--- src/rtl/reg_file_pkg.sv ---
// Shared constants for the 2-write / 2-read register file.
// Default widths and the entry-count derivation.
package reg_file_pkg;

    localparam int unsigned DWIDTH_DEF = 8;
    localparam int unsigned AWIDTH_DEF = 3;

    function automatic int unsigned depth_of(input int unsigned aw);
        return 32'd1 << aw;
    endfunction

endpackage

--- src/rtl/reg_file_rport.sv ---
// Registered read port: DEPTH:1 mux, optional write bypass, rdata/rvalid flops.
// REG_FILE_BYPASS_EN selects write-first; otherwise read-first.
module reg_file_rport
    import reg_file_pkg::*;
#(
    parameter int unsigned DWIDTH = DWIDTH_DEF,
    parameter int unsigned AWIDTH = AWIDTH_DEF,
    localparam int unsigned DEPTH = depth_of(AWIDTH)
) (
    input  logic                         clk,
    input  logic                         rst,
    input  logic [DEPTH-1:0][DWIDTH-1:0] mem_i,
    input  logic                         wen_a_i,
    input  logic [AWIDTH-1:0]            waddr_a_i,
    input  logic [DWIDTH-1:0]            wdata_a_i,
    input  logic                         wen_b_i,
    input  logic [AWIDTH-1:0]            waddr_b_i,
    input  logic [DWIDTH-1:0]            wdata_b_i,
    input  logic                         ren_i,
    input  logic [AWIDTH-1:0]            raddr_i,
    output logic [DWIDTH-1:0]            rdata_o,
    output logic                         rvalid_o
);

    logic [DWIDTH-1:0] rdata_d, rdata_q;
    logic              rvalid_q;

`ifdef REG_FILE_BYPASS_EN
    // Port A is checked last so it wins when both writes hit this address.
    always_comb begin
        rdata_d = mem_i[raddr_i];
        if (wen_b_i && (waddr_b_i == raddr_i)) rdata_d = wdata_b_i;
        if (wen_a_i && (waddr_a_i == raddr_i)) rdata_d = wdata_a_i;
    end
`else
    logic unused_wr;
    assign unused_wr = ^{wen_a_i, waddr_a_i, wdata_a_i,
                         wen_b_i, waddr_b_i, wdata_b_i};

    always_comb begin
        rdata_d = mem_i[raddr_i];
    end
`endif

    always_ff @(posedge clk) begin
        if (rst) begin
            rdata_q  <= '0;
            rvalid_q <= 1'b0;
        end else begin
            rvalid_q <= ren_i;
            if (ren_i) rdata_q <= rdata_d;
        end
    end

    assign rdata_o = rdata_q;
    // A pulse already in flight is squashed by a reset in the same cycle.
    assign rvalid_o = rvalid_q & ~rst;

endmodule

--- src/rtl/reg_file_2w2r_p.sv ---
// 2-write / 2-read register file; port A wins same-address write collisions.
// Read-during-write policy selected by REG_FILE_BYPASS_EN.
module reg_file_2w2r_p
    import reg_file_pkg::*;
#(
    parameter int unsigned DWIDTH = DWIDTH_DEF,
    parameter int unsigned AWIDTH = AWIDTH_DEF
) (
    input  logic              clk,
    input  logic              rst,
    input  logic              wen_a,
    input  logic [AWIDTH-1:0] waddr_a,
    input  logic [DWIDTH-1:0] wdata_a,
    input  logic              wen_b,
    input  logic [AWIDTH-1:0] waddr_b,
    input  logic [DWIDTH-1:0] wdata_b,
    input  logic              ren_a,
    input  logic [AWIDTH-1:0] raddr_a,
    input  logic              ren_b,
    input  logic [AWIDTH-1:0] raddr_b,
    output logic [DWIDTH-1:0] rdata_a,
    output logic [DWIDTH-1:0] rdata_b,
    output logic              rvalid_a,
    output logic              rvalid_b,
    output logic              wcollide
);

    localparam int unsigned DEPTH = depth_of(AWIDTH);

    logic [DEPTH-1:0][DWIDTH-1:0] mem_d, mem_q;
    logic                         wcollide_d, wcollide_q;

    // B is applied first so A overwrites it on a collision.
    always_comb begin
        mem_d = mem_q;
        if (wen_b) mem_d[waddr_b] = wdata_b;
        if (wen_a) mem_d[waddr_a] = wdata_a;
    end

    assign wcollide_d = wen_a & wen_b & (waddr_a == waddr_b);

    always_ff @(posedge clk) begin
        if (rst) begin
            mem_q      <= '0;
            wcollide_q <= 1'b0;
        end else begin
            mem_q      <= mem_d;
            wcollide_q <= wcollide_d;
        end
    end

    assign wcollide = wcollide_q;

    reg_file_rport #(
        .DWIDTH (DWIDTH),
        .AWIDTH (AWIDTH)
    ) u_rport_a (
        .clk       (clk),
        .rst       (rst),
        .mem_i     (mem_q),
        .wen_a_i   (wen_a),
        .waddr_a_i (waddr_a),
        .wdata_a_i (wdata_a),
        .wen_b_i   (wen_b),
        .waddr_b_i (waddr_b),
        .wdata_b_i (wdata_b),
        .ren_i     (ren_a),
        .raddr_i   (raddr_a),
        .rdata_o   (rdata_a),
        .rvalid_o  (rvalid_a)
    );

    reg_file_rport #(
        .DWIDTH (DWIDTH),
        .AWIDTH (AWIDTH)
    ) u_rport_b (
        .clk       (clk),
        .rst       (rst),
        .mem_i     (mem_q),
        .wen_a_i   (wen_a),
        .waddr_a_i (waddr_a),
        .wdata_a_i (wdata_a),
        .wen_b_i   (wen_b),
        .waddr_b_i (waddr_b),
        .wdata_b_i (wdata_b),
        .ren_i     (ren_b),
        .raddr_i   (raddr_b),
        .rdata_o   (rdata_b),
        .rvalid_o  (rvalid_b)
    );

endmodule
--- config.mk ---
export PLATFORM = asap7
export DESIGN_NAME = reg_file_2w2r_p
export DESIGN_NICKNAME = d
export VERILOG_FILES = /design/src/rtl/reg_file_pkg.sv /design/src/rtl/reg_file_rport.sv /design/src/rtl/reg_file_2w2r_p.sv
export SDC_FILE = /design/constraint.sdc
export NUM_CORES = 1
export LEC_CHECK = 0
export ABC_CLOCK_PERIOD_IN_PS = 265
export BUFFER_PORTS_ARGS = -buffer_cell BUFx2_ASAP7_75t_R
export CAP_MARGIN = 20
export CORE_MARGIN = 1.5
export CORE_UTILIZATION = 55
export CORNER = BC
export DETAILED_ROUTE_END_ITERATION = 12
export PLACE_DENSITY = 0.73
export SLEW_MARGIN = 20
export SYNTH_ARGS = -nofsm -noshare
export SYNTH_HDL_FRONTEND = slang
export SYNTH_SLANG_ARGS = --single-unit
--- constraint.sdc ---
# times in ps, capacitances in fF
create_clock -name clk -period 265 [get_ports clk]
set_input_delay 26.5 -clock clk [delete_from_list [all_inputs] [get_ports clk]]
set_output_delay 26.5 -clock clk [all_outputs]
set_load 0.5 [all_outputs]
# --- Word-level counts from Yosys, hierarchy flattened ---
# Cells that the tools add are included.
word_totals:
  elab_cells: 39
  register_bits: 83
  in_bits: 34
  out_inout_bits: 19
op_classes:
  muxes: 12
  n_bitwise: 5
  reduce_logical: 2
  n_lt_le_gt_ge: 6
  eq_ne: 1
ops:
  columns: ["operator", "n"]
  rows:
  - ["bitwise mux 64 bit", 2]
  - ["two-way mux 64 bit", 2]
  - ["binary-select mux 8 bit (select 3 bit)", 2]
  - ["demux 8 bit (select 3 bit)", 2]
  - ["two-way mux 8 bit", 4]
  - ["< comparator 3 x 4 -> 1 bit, second input constant", 4]
  - [">= comparator 3 x 1 -> 1 bit, second input constant", 2]
  - ["AND 1 bit", 4]
  - ["== test 3 bit", 1]
  - ["logical AND 1 bit", 2]
  - ["inverter 1 bit", 1]

# --- Longest topological paths before layout ---
# Gate-level depths: netlist of run 1.
logic_depth:
  word_depth: 8
  ltp_mapped: 7
  depth_no_buf: 4

# --- By module ---
# From an unflattened synthesis of run 1, not the netlist that was laid out.
hier_totals:
  hier_cells: 719
  area_unflattened_um2: 83.266
modules_own_cells:
  columns: ["module", "seq_area_each_um2", "area_each_um2", "n_inst", "cells_per_inst"]
  rows:
  - ["reg_file_2w2r_p", 18.954, 52.736, 1, 411]
  - ["reg_file_rport", 2.624, 15.265, 2, 154]

# --- Least setup slack after synthesis of run 1 ---
# Ideal clock, no wire load.
synth_timing:
  path_kind: "input port to flip-flop"
  startpoint: "in waddr_b[0]"
  endpoint: "reg mem_q[40] in the netlist's numbering"
  stages: 6
  t_required_ps: 249.8
  setup_slack_ps: 114.6
  t_arrival_ps: 135.2
  setup_time_ps: 15.2
  path_buffers: 2
  cell_sequence: "BUFx6f AND2x2 BUFx2 AND4x1 AO21x1 OA211x2"
synth_between:
  elab_chain_cells: 8
  elab_cells_between_ends: 9
  cone_classes: "2 x order compare; 6 x mux; 1 x reduce/logical"
synth_rtl:
  columns: ["item", "line_no", "source"]
  rows:
  - ["start: declaration", "reg_file_2w2r_p.sv:15", "input logic [AWIDTH-1:0] waddr_b,"]
  - ["< comparator 3 x 4 -> 1 bit (implied by the code) or >= comparator 3 x 1 -> 1 bit (tied branches)", "reg_file_2w2r_p.sv:36", "if (wen_b) mem_d[waddr_b] = wdata_b;"]
  - ["logical AND 1 bit (implied by the code)", "reg_file_2w2r_p.sv:36", null]
  - ["two-way mux 8 bit (implied by the code)", "reg_file_2w2r_p.sv:36", null]
  - ["demux 8 bit (select 3 bit) *", "reg_file_2w2r_p.sv:36", null]
  - ["bitwise mux 64 bit *", "reg_file_2w2r_p.sv:36", null]
  - ["two-way mux 64 bit *", "reg_file_2w2r_p.sv:36", null]
  - ["bitwise mux 64 bit", "reg_file_2w2r_p.sv:37", "if (wen_a) mem_d[waddr_a] = wdata_a;"]
  - ["two-way mux 64 bit *", "reg_file_2w2r_p.sv:37", null]
  - ["end signal: assignment", "reg_file_2w2r_p.sv:47", "mem_q <= mem_d;"]
  - ["end: declaration", "reg_file_2w2r_p.sv:30", "logic [DEPTH-1:0][DWIDTH-1:0] mem_d, mem_q;"]
# Every way passes the cells marked *; elsewhere a longest branch is shown, timed or not.
# A chain may end at the register's enable or synchronous reset.

# --- Worst setup path in the final report of run 1 ---
layout_timing:
  startpoint: "in waddr_b[2]"
  endpoint: "reg mem_q[53] in the netlist's numbering"
# The elaborated chain is that of the path after synthesis.

==> flow_metrics.tcl, run 1 <==
set metrics [dict create \
    hold_class "in -> reg" \
    startpoint_type "primary input" \
    die_w_um 15.2 \
    grtUsagem4_pct 2.63 \
    status "finished, final reports clean" \
    std_cell_rows 44 \
    syn_area_um2 82.1 \
    synth.most_common_cell "AO21x1" \
    path_depth 5 \
    grt_pass1_wl_um 3180 \
    grt-busiest-layer "M2" \
    dieArea_um2 231 \
    postPlaceCellArea_um2 84.0 \
    area_growth_pct 4.85 \
    ioPinCount 53 \
    arrival_ps 216 \
    final_nets 759 \
    max-vdd-ir-drop_v 0.00341 \
    clock-sinks 83 \
    dr_wl_m3_um 1010 \
    r2r_slack_ps 131 \
    cts_buffers 9 \
    synth_top_cells_by_count "108 x AO21x1, 89 x INVx1, 83 x DFFHQNx1, 75 x OA211x2, 60 x NOR2x1" \
    cts_buffer_depth 2 \
    reg2reg_to "u_rport_a.rdata_o[4]" \
    drc_errors 0 \
    r2r-start "mem_q[12]" \
    dieHeight_um 15.2 \
    routed-wl-m4_um 271 \
    critical_path_class "in -> reg" \
    gr-usage-all-layers_pct 11.1 \
    min_period_ps 169 \
    fin_skew_ps 2.38 \
    r2r_cells 4 \
    firstDrtPassIters 4 \
    endpoint_kind "flip-flop" \
    synth_compound_area_share_pct 33.9 \
    wirelength_m2_um 776 \
    htreeDepth 3 \
    drt-total-wl_um 2150 \
    clk_latency_ps 49 \
    syn_avg_cell_area_um2 0.115 \
    max_cap_viol_count 0 \
    root_buffer "BUFx4" \
    drv_slew 0 \
    antenna_cells 0 \
    worst_slew_pin_slew_ps 111 \
    postSynthCellCount 713 \
    critPathBufInv 2 \
    rsz0062_at_grt "no" \
    max_freq_mhz 5900 \
    grt.m2_usage_pct 25.7 \
    endpoint "mem_q[53]" \
    wl_per_cell_um 2.63 \
    worstPathRequired_ps 312 \
    cp_slowest_cell "OR4x1" \
    path_clk_slew_ps 19 \
    post-route-period-util_pct 63.9 \
    yosysTopAreaCell "DFFHQNx1" \
    total_leakage_power_nw 55.4 \
    grt_pass1_vias 5829 \
    core-area_um2 144 \
    synth_comb_area_leader "compound AO/OA/AOI/OAI gates" \
    cts_resized 0 \
    final_area_um2 86.1 \
    setup_violations 0 \
    grtUsagem3_pct 21.4 \
    synth_simple_gate_area_share_pct 24.5 \
    start_util_pct 56.9 \
    final_antenna_net_count 0 \
    finalHoldViolCount 0 \
    grt_overflow 0 \
    yosysSeqAreaShare_pct 29.5 \
    critPathMaxStageDelay_ps 54 \
    ys_seq_elements 83 \
    dp_hpwl_um 1630 \
    slew_headroom_pct 65.4 \
    gp_congestion 0.601 \
    vias_per_cell 8.36 \
    synth.net_count 747 \
    vias 6841 \
    synth-async-reset-ratio_pct 0 \
    yosysWarnings 1 \
    n_fill_cell 785 \
    synth_top_area_share_pct 29.5 \
    cp_top_family "buffers and inverters" \
    cp_max_fo 24 \
    timing.critical_path.from "waddr_b[2]" \
    grt_start_max_net_pins 35 \
    drtIter0Drc 214 \
    synthFlopType "DFFHQNx1" \
    synthXorXnorAreaFrac_pct 0.586 \
    power_density_mw_per_mm2 12800 \
    synthDistinctLibCells 28 \
    synth_fa_ha_area_share_pct 0 \
    setup_tns_ps 0 \
    final_layout_size_suffix_gt1_share_pct 32.1 \
    path_cells "BUFx2 > INVx1 > OR4x1 > AO21x1 > OA211x2" \
    synthTopCellsByArea "DFFHQNx1 29%, AO21x1 12%, OA211x2 11%" \
    numPortBuffers 52 \
    cts_tree "done" \
]
registers in the layout, indices dropped and copies added, names as in the netlist:
| register | count |
|---|---|
| mem_q | 64 |
| u_rport_a.rdata_o | 8 |
| u_rport_a.rvalid_q | 1 |
| u_rport_b.rdata_o | 8 |
| u_rport_b.rvalid_q | 1 |
| wcollide | 1 |
how the worst min path moves through the flow:
| stage | startpoint | slack [ps] | cells after the start | to |
|---|---|---|---|---|
| global route | ren_b | 2 | 2 | u_rport_b.rvalid_q |
| finish | wen_a | 4 | 3 | wcollide |
| CTS | ren_a | 0.3 | 2 | u_rport_a.rvalid_q |
| detailed placement | rst | 51 | 2 | mem_q[62] |
| global placement | rst | 50 | 2 | mem_q[62] |
| floorplan | rst | 22 | 1 | mem_q[63] |
stage by stage:
step                      power, mW  hold WS, ps  cells  setup slack (ps)  util, %
after detailed placement      0.781         50.7    800              44.5     58.2
after global routing           1.12         1.65    818              96.3     59.6
after CTS                      1.09        0.284    817               103     59.6
final                          1.10         3.76    818              95.6     59.6
after floorplan               0.743         21.8    713               115        -
after global placement        0.778         50.4    800              48.6     58.2
layout by cell type (no fill, tap or decap), types with 8 or more instances in the layout:
master / n
INVx1: 89
NOR2x1: 60
AO21x1: 108
DFFHQNx1: 83
OR2x2: 25
BUFx2: 55
OA211x2: 75
AND5x1: 16
BUFx4: 9
OA21x2: 31
AO221x1: 16
BUFx3: 8
AND4x1: 36
AND2x2: 8
OR3x1: 12
AOI211x1: 10
NAND2x1: 40
AND3x1: 12
AOI21x1: 8
layer usage:
layer,vias up,share of wire [%]
M7,-,0
M6,0,0
M5,0,4.5
M4,60,13
M3,601,47
M2,3618,36
M1,2562,-
power by group:
part,internal [mW],switching [mW],total (mW)
Combinational,0.110,0.136,0.245
Clock,0.160,0.172,0.331
Sequential,0.503,0.0186,0.521
Total,0.772,0.326,1.10
final cells by class:
type	count	area [um2]	share of cell area (%)
multi-input cells	476	48.5	56.3
flip-flops and latches	83	24.2	28.1
repair buffers	64	4.93	5.73
inverters	91	4.01	4.66
well taps	88	2.57	2.98
clock buffers	14	1.69	1.97
clock inverters	2	0.175	0.203
tightest hold or removal path: cells and delay by family:
kind	cells	cell delay, ps
simple gates	2	24
buf+inv	1	15
cells by family after synthesis:
logic type / after synthesis
compound gates: 256
flops: 83
xor+xnor: 3
simple gates: 217
buf+inv: 154
repair_timing:
item | CTS | global route
endpoints found under the setup margin | 0 | 0
endpoints found under the hold margin | 9 | 1
hold buffers | 1 | 1
setup buffers | 0 | 0
Note: power is estimated with default switching activity, not from simulation.
==> run 2: changes to the inputs <==
Settings changed: ABC_AREA set to 1, ABC_CLOCK_PERIOD_IN_PS 265 to 165.
Clock period 265 ps to 165 ps, I/O delays scaled along.
==> run 2 against run 1 <==
Clock power is 110% higher; synthesized area up 20%; synthesized cell count grew 17%; utilization rose by 2.2 points; total power is 90% higher; sequential cell count unchanged; final cell count increased by 25%; critical path depth unchanged; global-route usage down 0.91 points; largest power group unchanged; highest routed layer unchanged.
==> flow_metrics.tcl, run 2 <==
set metrics [dict create \
    sw_frac_of_total_pct 32.9 \
    ys_seq_elements 83 \
    setup_violations 0 \
    synthFlopType "DFFHQNx1" \
    wl_per_cell_um 2.15 \
    cp_max_fo 50 \
    cts_tree "done" \
    grt_overflow 0 \
    fin_skew_ps 4.99 \
    syn_avg_cell_area_um2 0.117 \
    dieHeight_um 16.4 \
    antenna_cells 0 \
    total_leakage_power_nw 66.0 \
    drt-total-wl_um 2200 \
    area_growth_pct 11.2 \
    gp_congestion 0.553 \
    slew_headroom_pct 74.5 \
    yosysWarnings 1 \
    std_cell_rows 49 \
    r2r_slack_ps 43 \
    clk_latency_ps 51 \
    ioPinCount 53 \
    synthDistinctLibCells 28 \
    n_fill_cell 935 \
    start_util_pct 55.6 \
    final_antenna_net_count 0 \
    vias_per_cell 7.00 \
    firstDrtPassIters 2 \
    finalHoldViolCount 0 \
    synth-async-reset-ratio_pct 0 \
    synth_top_cells_by_count "172 x AOI21x1, 118 x NAND2x1, 115 x NOR2x1, 96 x INVx1, 83 x DFFHQNx1" \
    arrival_ps 120 \
    numPortBuffers 52 \
    synthXorXnorAreaFrac_pct 0.163 \
    clkPwrFrac_pct 33.8 \
    drc_errors 0 \
    power_density_mw_per_mm2 19200 \
    combPwrFrac_pct 25.4 \
    placed_cells 974 \
    root_buffer "BUFx4" \
    regMostFlops "mem_q" \
    final_layout_size_suffix_gt1_share_pct 23.6 \
    p_sw_uw 688 \
    cts_resized 0 \
    vias 7162 \
    startpoint_type "primary input" \
    core-area_um2 176 \
    synth.net_count 870 \
    drv_slew 0 \
    synth_simple_gate_area_share_pct 29.6 \
    synth_top_area_share_pct 24.7 \
    worstPathRequired_ps 149 \
    p_int_mw 1.40 \
    path_clk_slew_ps 22 \
    cts_buffer_depth 2 \
    largest_register_ffs 64 \
    rsz0062_at_grt "no" \
    critical_path_class "in -> out" \
    clock-sinks 83 \
    htreeDepth 3 \
    worst_slew_pin_slew_ps 81.5 \
    max-vdd-ir-drop_v 0.00791 \
    post-route-period-util_pct 83.0 \
    seq_power_share_pct 40.8 \
    synth_compound_area_share_pct 34.5 \
    synthTopCellsByArea "DFFHQNx1 25%, AOI21x1 20%, NAND2x1 11%" \
    yosysTopAreaCell "DFFHQNx1" \
    hold_class "in -> reg" \
    grt_pass1_wl_um 3430 \
    drtIter0Drc 72 \
    yosysSeqAreaShare_pct 24.7 \
    setup_tns_ps 0 \
    synth_comb_area_leader "compound AO/OA/AOI/OAI gates" \
    final_nets 954 \
    endpoint_kind "output pin" \
    final_cell_mix "172 x AOI21x1, 118 x NAND2x1, 115 x NOR2x1, 96 x INVx1, 86 x BUFx2" \
    die_w_um 16.4 \
    cts_setup_buffers 0 \
    cts_buffers 9 \
    max_cap_viol_count 0 \
    dieArea_um2 267 \
    synth.most_common_cell "AOI21x1" \
    gr-usage-all-layers_pct 10.2 \
    synth_fa_ha_area_share_pct 0 \
    fin_cells 1023 \
    syn_area_um2 98.1 \
    grt_pass1_vias 6617 \
    final_common_cell "AOI21x1" \
    status "finished, final reports clean" \
    min_period_ps 137 \
    dp_hpwl_um 1740 \
    grt_start_max_net_pins 51 \
    max_freq_mhz 7300 \
    postSynthCellCount 836 \
]
run 2: cell types whose count changed in the layout (fill, tap and decap cells not counted), sizes merged, moves of 17 or more:
cell	change
OAI21	+71
NOR2	+62
BUF	+63
OA211	-75
AOI21	+164
AND4	-35
NAND2	+96
NAND3	+24
OR2	-17
AO21	-90
run 2: worst max-delay path: stages:
cell    delay [ps]
BUFx2           10
BUFx2           16
BUFx6f          34
NOR2x1          14
BUFx2           16
run 2: per-layer routing:
metal	global-route usage [%]	vias up	part of all wire, %	wire (um)
M1	-	2848	-	-
M2	24.2	3913	40	886
M3	20.3	366	48	1070
M4	2.32	35	8.8	194
M5	2.54	0	2.5	54
M6	0	0	0	0
M7	0	-	0	0
run 2: kinds of logic (layout without fill, tap and decap cells):
logic type,Yosys count,count (layout)
flops,83,83
buf+inv,162,251
simple gates,294,294
xor+xnor,1,1
compound gates,296,296
run 2: area by class of cell:
class                   instances  area [um2]  area share, %
clock buffers                  13        2.30           2.11
clock inverters                 3       0.539          0.495
well taps                      98        2.86           2.62
flip-flops and latches         83        24.2           22.2
multi-input cells             591        63.0           57.8
inverters                     107        4.96           4.55
repair buffers                128        11.2           10.3
run 2: worst paths after layout:
check                                       endpoint  depth (start not counted)            startpoint
worst min register to register  u_rport_b.rdata_o[7]                          2  u_rport_b.rdata_o[7]
worst min-delay path                       mem_q[38]                          4            wdata_b[6]
worst max-delay path                        rvalid_a                          5                   rst
worst max register to register  u_rport_a.rdata_o[0]                          5              mem_q[8]
run 2: power by group through the flow:
stage	clock network, mW	logic, mW	registers (mW)
3_5_place_dp	0	0.514	0.881
6_report	0.706	0.531	0.852
3_3_place_gp	0	0.507	0.880
4_1_cts	0.708	0.531	0.851
2_1_floorplan	0	0.430	0.871
5_1_grt	0.727	0.554	0.854
run 2: metrics by stage:
step                utilization (%)  setup slack (ps)  hold WS [ps]  total power, mW  area (um2)
detailed placement             58.8              8.93          35.5             1.39         104
global route                   61.8              23.6         0.885             2.14         109
finish                         61.8              28.0          3.13             2.09         109
floorplan                         -              27.6          19.1             1.30        98.1
CTS                            61.8              28.6         0.677             2.09         109
global placement               58.8              11.2          35.7             1.39         104
run 2: repair_timing:
action | 4_1_cts | 5_1_grt
hold buffers | 33 | 0
setup endpoints to repair | 0 | 0
hold endpoints to repair | 49 | 0
==> run 3: changes to the inputs <==
Settings changed: ABC_CLOCK_PERIOD_IN_PS 165 to 120, PLACE_DENSITY 0.73 to 0.75.
Clock period 165 ps to 120 ps, I/O delays scaled along.
==> run 3 against run 2 <==
The flow now finishes with violations (setup timing); wire length is 0.32% higher; register-to-register slack worse by 40 ps; sequential share of layout area is 1.5 points lower; die area stayed put; critical path type is now reg -> out; critical endpoint is now rvalid_b; largest cell class unchanged; highest routed layer unchanged.
==> flow_metrics.tcl, run 3 (synthesized netlist as in run 2, its figures left out) <==
set metrics [dict create \
    rsz0062_at_grt "yes" \
    final_layout_size_suffix_gt1_share_pct 30.0 \
    vias 7310 \
    die_w_um 16.4 \
    slew_headroom_pct 78.8 \
    drv_slew 0 \
    start_util_pct 55.6 \
    final_cell_mix "172 x AOI21x1, 118 x NAND2x1, 107 x NOR2x1, 93 x INVx1, 81 x DFFHQNx1" \
    area_growth_pct 19.2 \
    setup_violations 19 \
    max_freq_mhz 7960 \
    startpoint_type "flip-flop" \
    dieHeight_um 16.4 \
    gr-usage-all-layers_pct 10.3 \
    max-vdd-ir-drop_v 0.0121 \
    wl_per_cell_um 2.03 \
    htreeDepth 3 \
    worst_slew_pin_slew_ps 68.0 \
    status "finished with violations" \
    grt_start_max_net_pins 31 \
    core-area_um2 176 \
    seq_area_um2 24.2 \
    min_period_ps 126 \
    cp_max_fo 1 \
    drc_errors 0 \
    std_cell_rows 49 \
    dieArea_um2 267 \
    placed_cells 1034 \
    hold_class "in -> reg" \
    max_cap_viol_count 0 \
    finalHoldViolCount 0 \
    drtIter0Drc 111 \
    final.setup.worst_slack_ps -5.65 \
    reg2reg_to "u_rport_b.rdata_o[4]" \
    fin_cells 1089 \
    final_nets 1020 \
    utilization_pct 66.2 \
    root_buffer "BUFx4" \
    gp_congestion 0.574 \
    critical_path_class "reg -> out" \
    regMostFlops "mem_q" \
    r2r_slack_ps 3 \
    endpoint_kind "output pin" \
    final_common_cell "AOI21x1" \
    firstDrtPassIters 4 \
    vias_per_cell 6.71 \
    r2r_cells 5 \
    hold_end "u_rport_a.rvalid_q" \
    arrival_ps 114 \
    numPortBuffers 52 \
    cts_tree "done" \
    fin_skew_ps 4.19 \
    multiInputGateArea_um2 63.5 \
    grt_pass1_wl_um 3450 \
    largest_register_ffs 64 \
    power_density_mw_per_mm2 24900 \
    ioPinCount 53 \
    cts_buffer_depth 2 \
    worstPathRequired_ps 108 \
    clk_latency_ps 50 \
    violations "setup timing" \
    path_clk_slew_ps 22 \
    post-route-period-util_pct 105 \
    hold_depth 4 \
    grt_pass1_vias 6768 \
    cts_buffers 9 \
    dp_hpwl_um 1770 \
    clock-sinks 83 \
    grt_overflow 0 \
    n_fill_cell 965 \
    total_leakage_power_nw 75.2 \
    antenna_cells 0 \
    hp-start "ren_a" \
    final_antenna_net_count 0 \
    r2r-start "mem_q[52]" \
    drt-total-wl_um 2210 \
]
==> run 3: cell count changes in the layout (fill, tap and decap cells not counted), sizes merged <==
cell,delta
CKINVDC,-1
INV,+2
BUF,+65
==> run 3: layer usage <==
layer  up-vias  GRT usage [%]  part of all wire (%)  wire (um)
M7           -              0                     0          0
M6           0              0                     0          0
M5           0           2.38                   2.1         46
M4          32           1.85                   7.4        164
M3         344           20.9                    50       1090
M2        3954           24.5                    41        902
M1        2980              -                     -          -
==> run 3: worst max-delay path, stage by stage (launching register included) <==
cell	delay, ps
DFFHQNx1	40
NOR2x1	10
BUFx3	14
==> run 3: stage by stage <==
| stage | setup TNS, ps | area, um2 | power [mW] | hold WS (ps) | worst slack [ps] |
|---|---|---|---|---|---|
| after floorplan | -132 | 99.3 | 1.80 | 14.6 | -7.80 |
| after global placement | -1453 | 111 | 1.98 | 30.5 | -27.3 |
| after detailed placement | -1518 | 111 | 1.99 | 30.7 | -28.2 |
| after CTS | -75.0 | 117 | 2.89 | 0.127 | -6.94 |
| after global routing | -152 | 117 | 2.97 | 0.708 | -11.6 |
| final | -41.3 | 117 | 2.91 | 1.15 | -5.65 |
==> run 3: power by group <==
group          internal (mW)  leakage, nW  total, mW  switching [mW]
clock                  0.484         2.15      0.917           0.433
combinational          0.343         59.4      0.818           0.475
sequential              1.11         13.6       1.17          0.0623
==> run 3: cell type report <==
class	instances	area share (%)
clock inverters	4	0.349
repair buffers	194	16.2
inverters	107	4.30
well taps	98	2.44
clock buffers	12	1.73
multi-input cells	591	54.3
flip-flops and latches	83	20.7
==> run 3: how the worst max path moves through the flow <==
| stage | start | endpoint |
|---|---|---|
| final | u_rport_b.rvalid_q | rvalid_b |
| after global routing | u_rport_b.rvalid_q | rvalid_b |
| after CTS | u_rport_a.rvalid_q | rvalid_a |
| after detailed placement | wen_b | mem_q[6] |
| after global placement | wen_b | mem_q[6] |
| after floorplan | waddr_a[2] | mem_q[35] |
==> run 3: what timing repair did <==
| item | in CTS | in global routing |
|---|---|---|
| endpoints found under the setup margin | 19 | 26 |
| pin swaps | 0 | 16 |
| setup buffers | 3 | 4 |
| endpoints found under the hold margin | 50 | 0 |
| hold buffers | 32 | 0 |
| resized for setup | 19 | 2 |
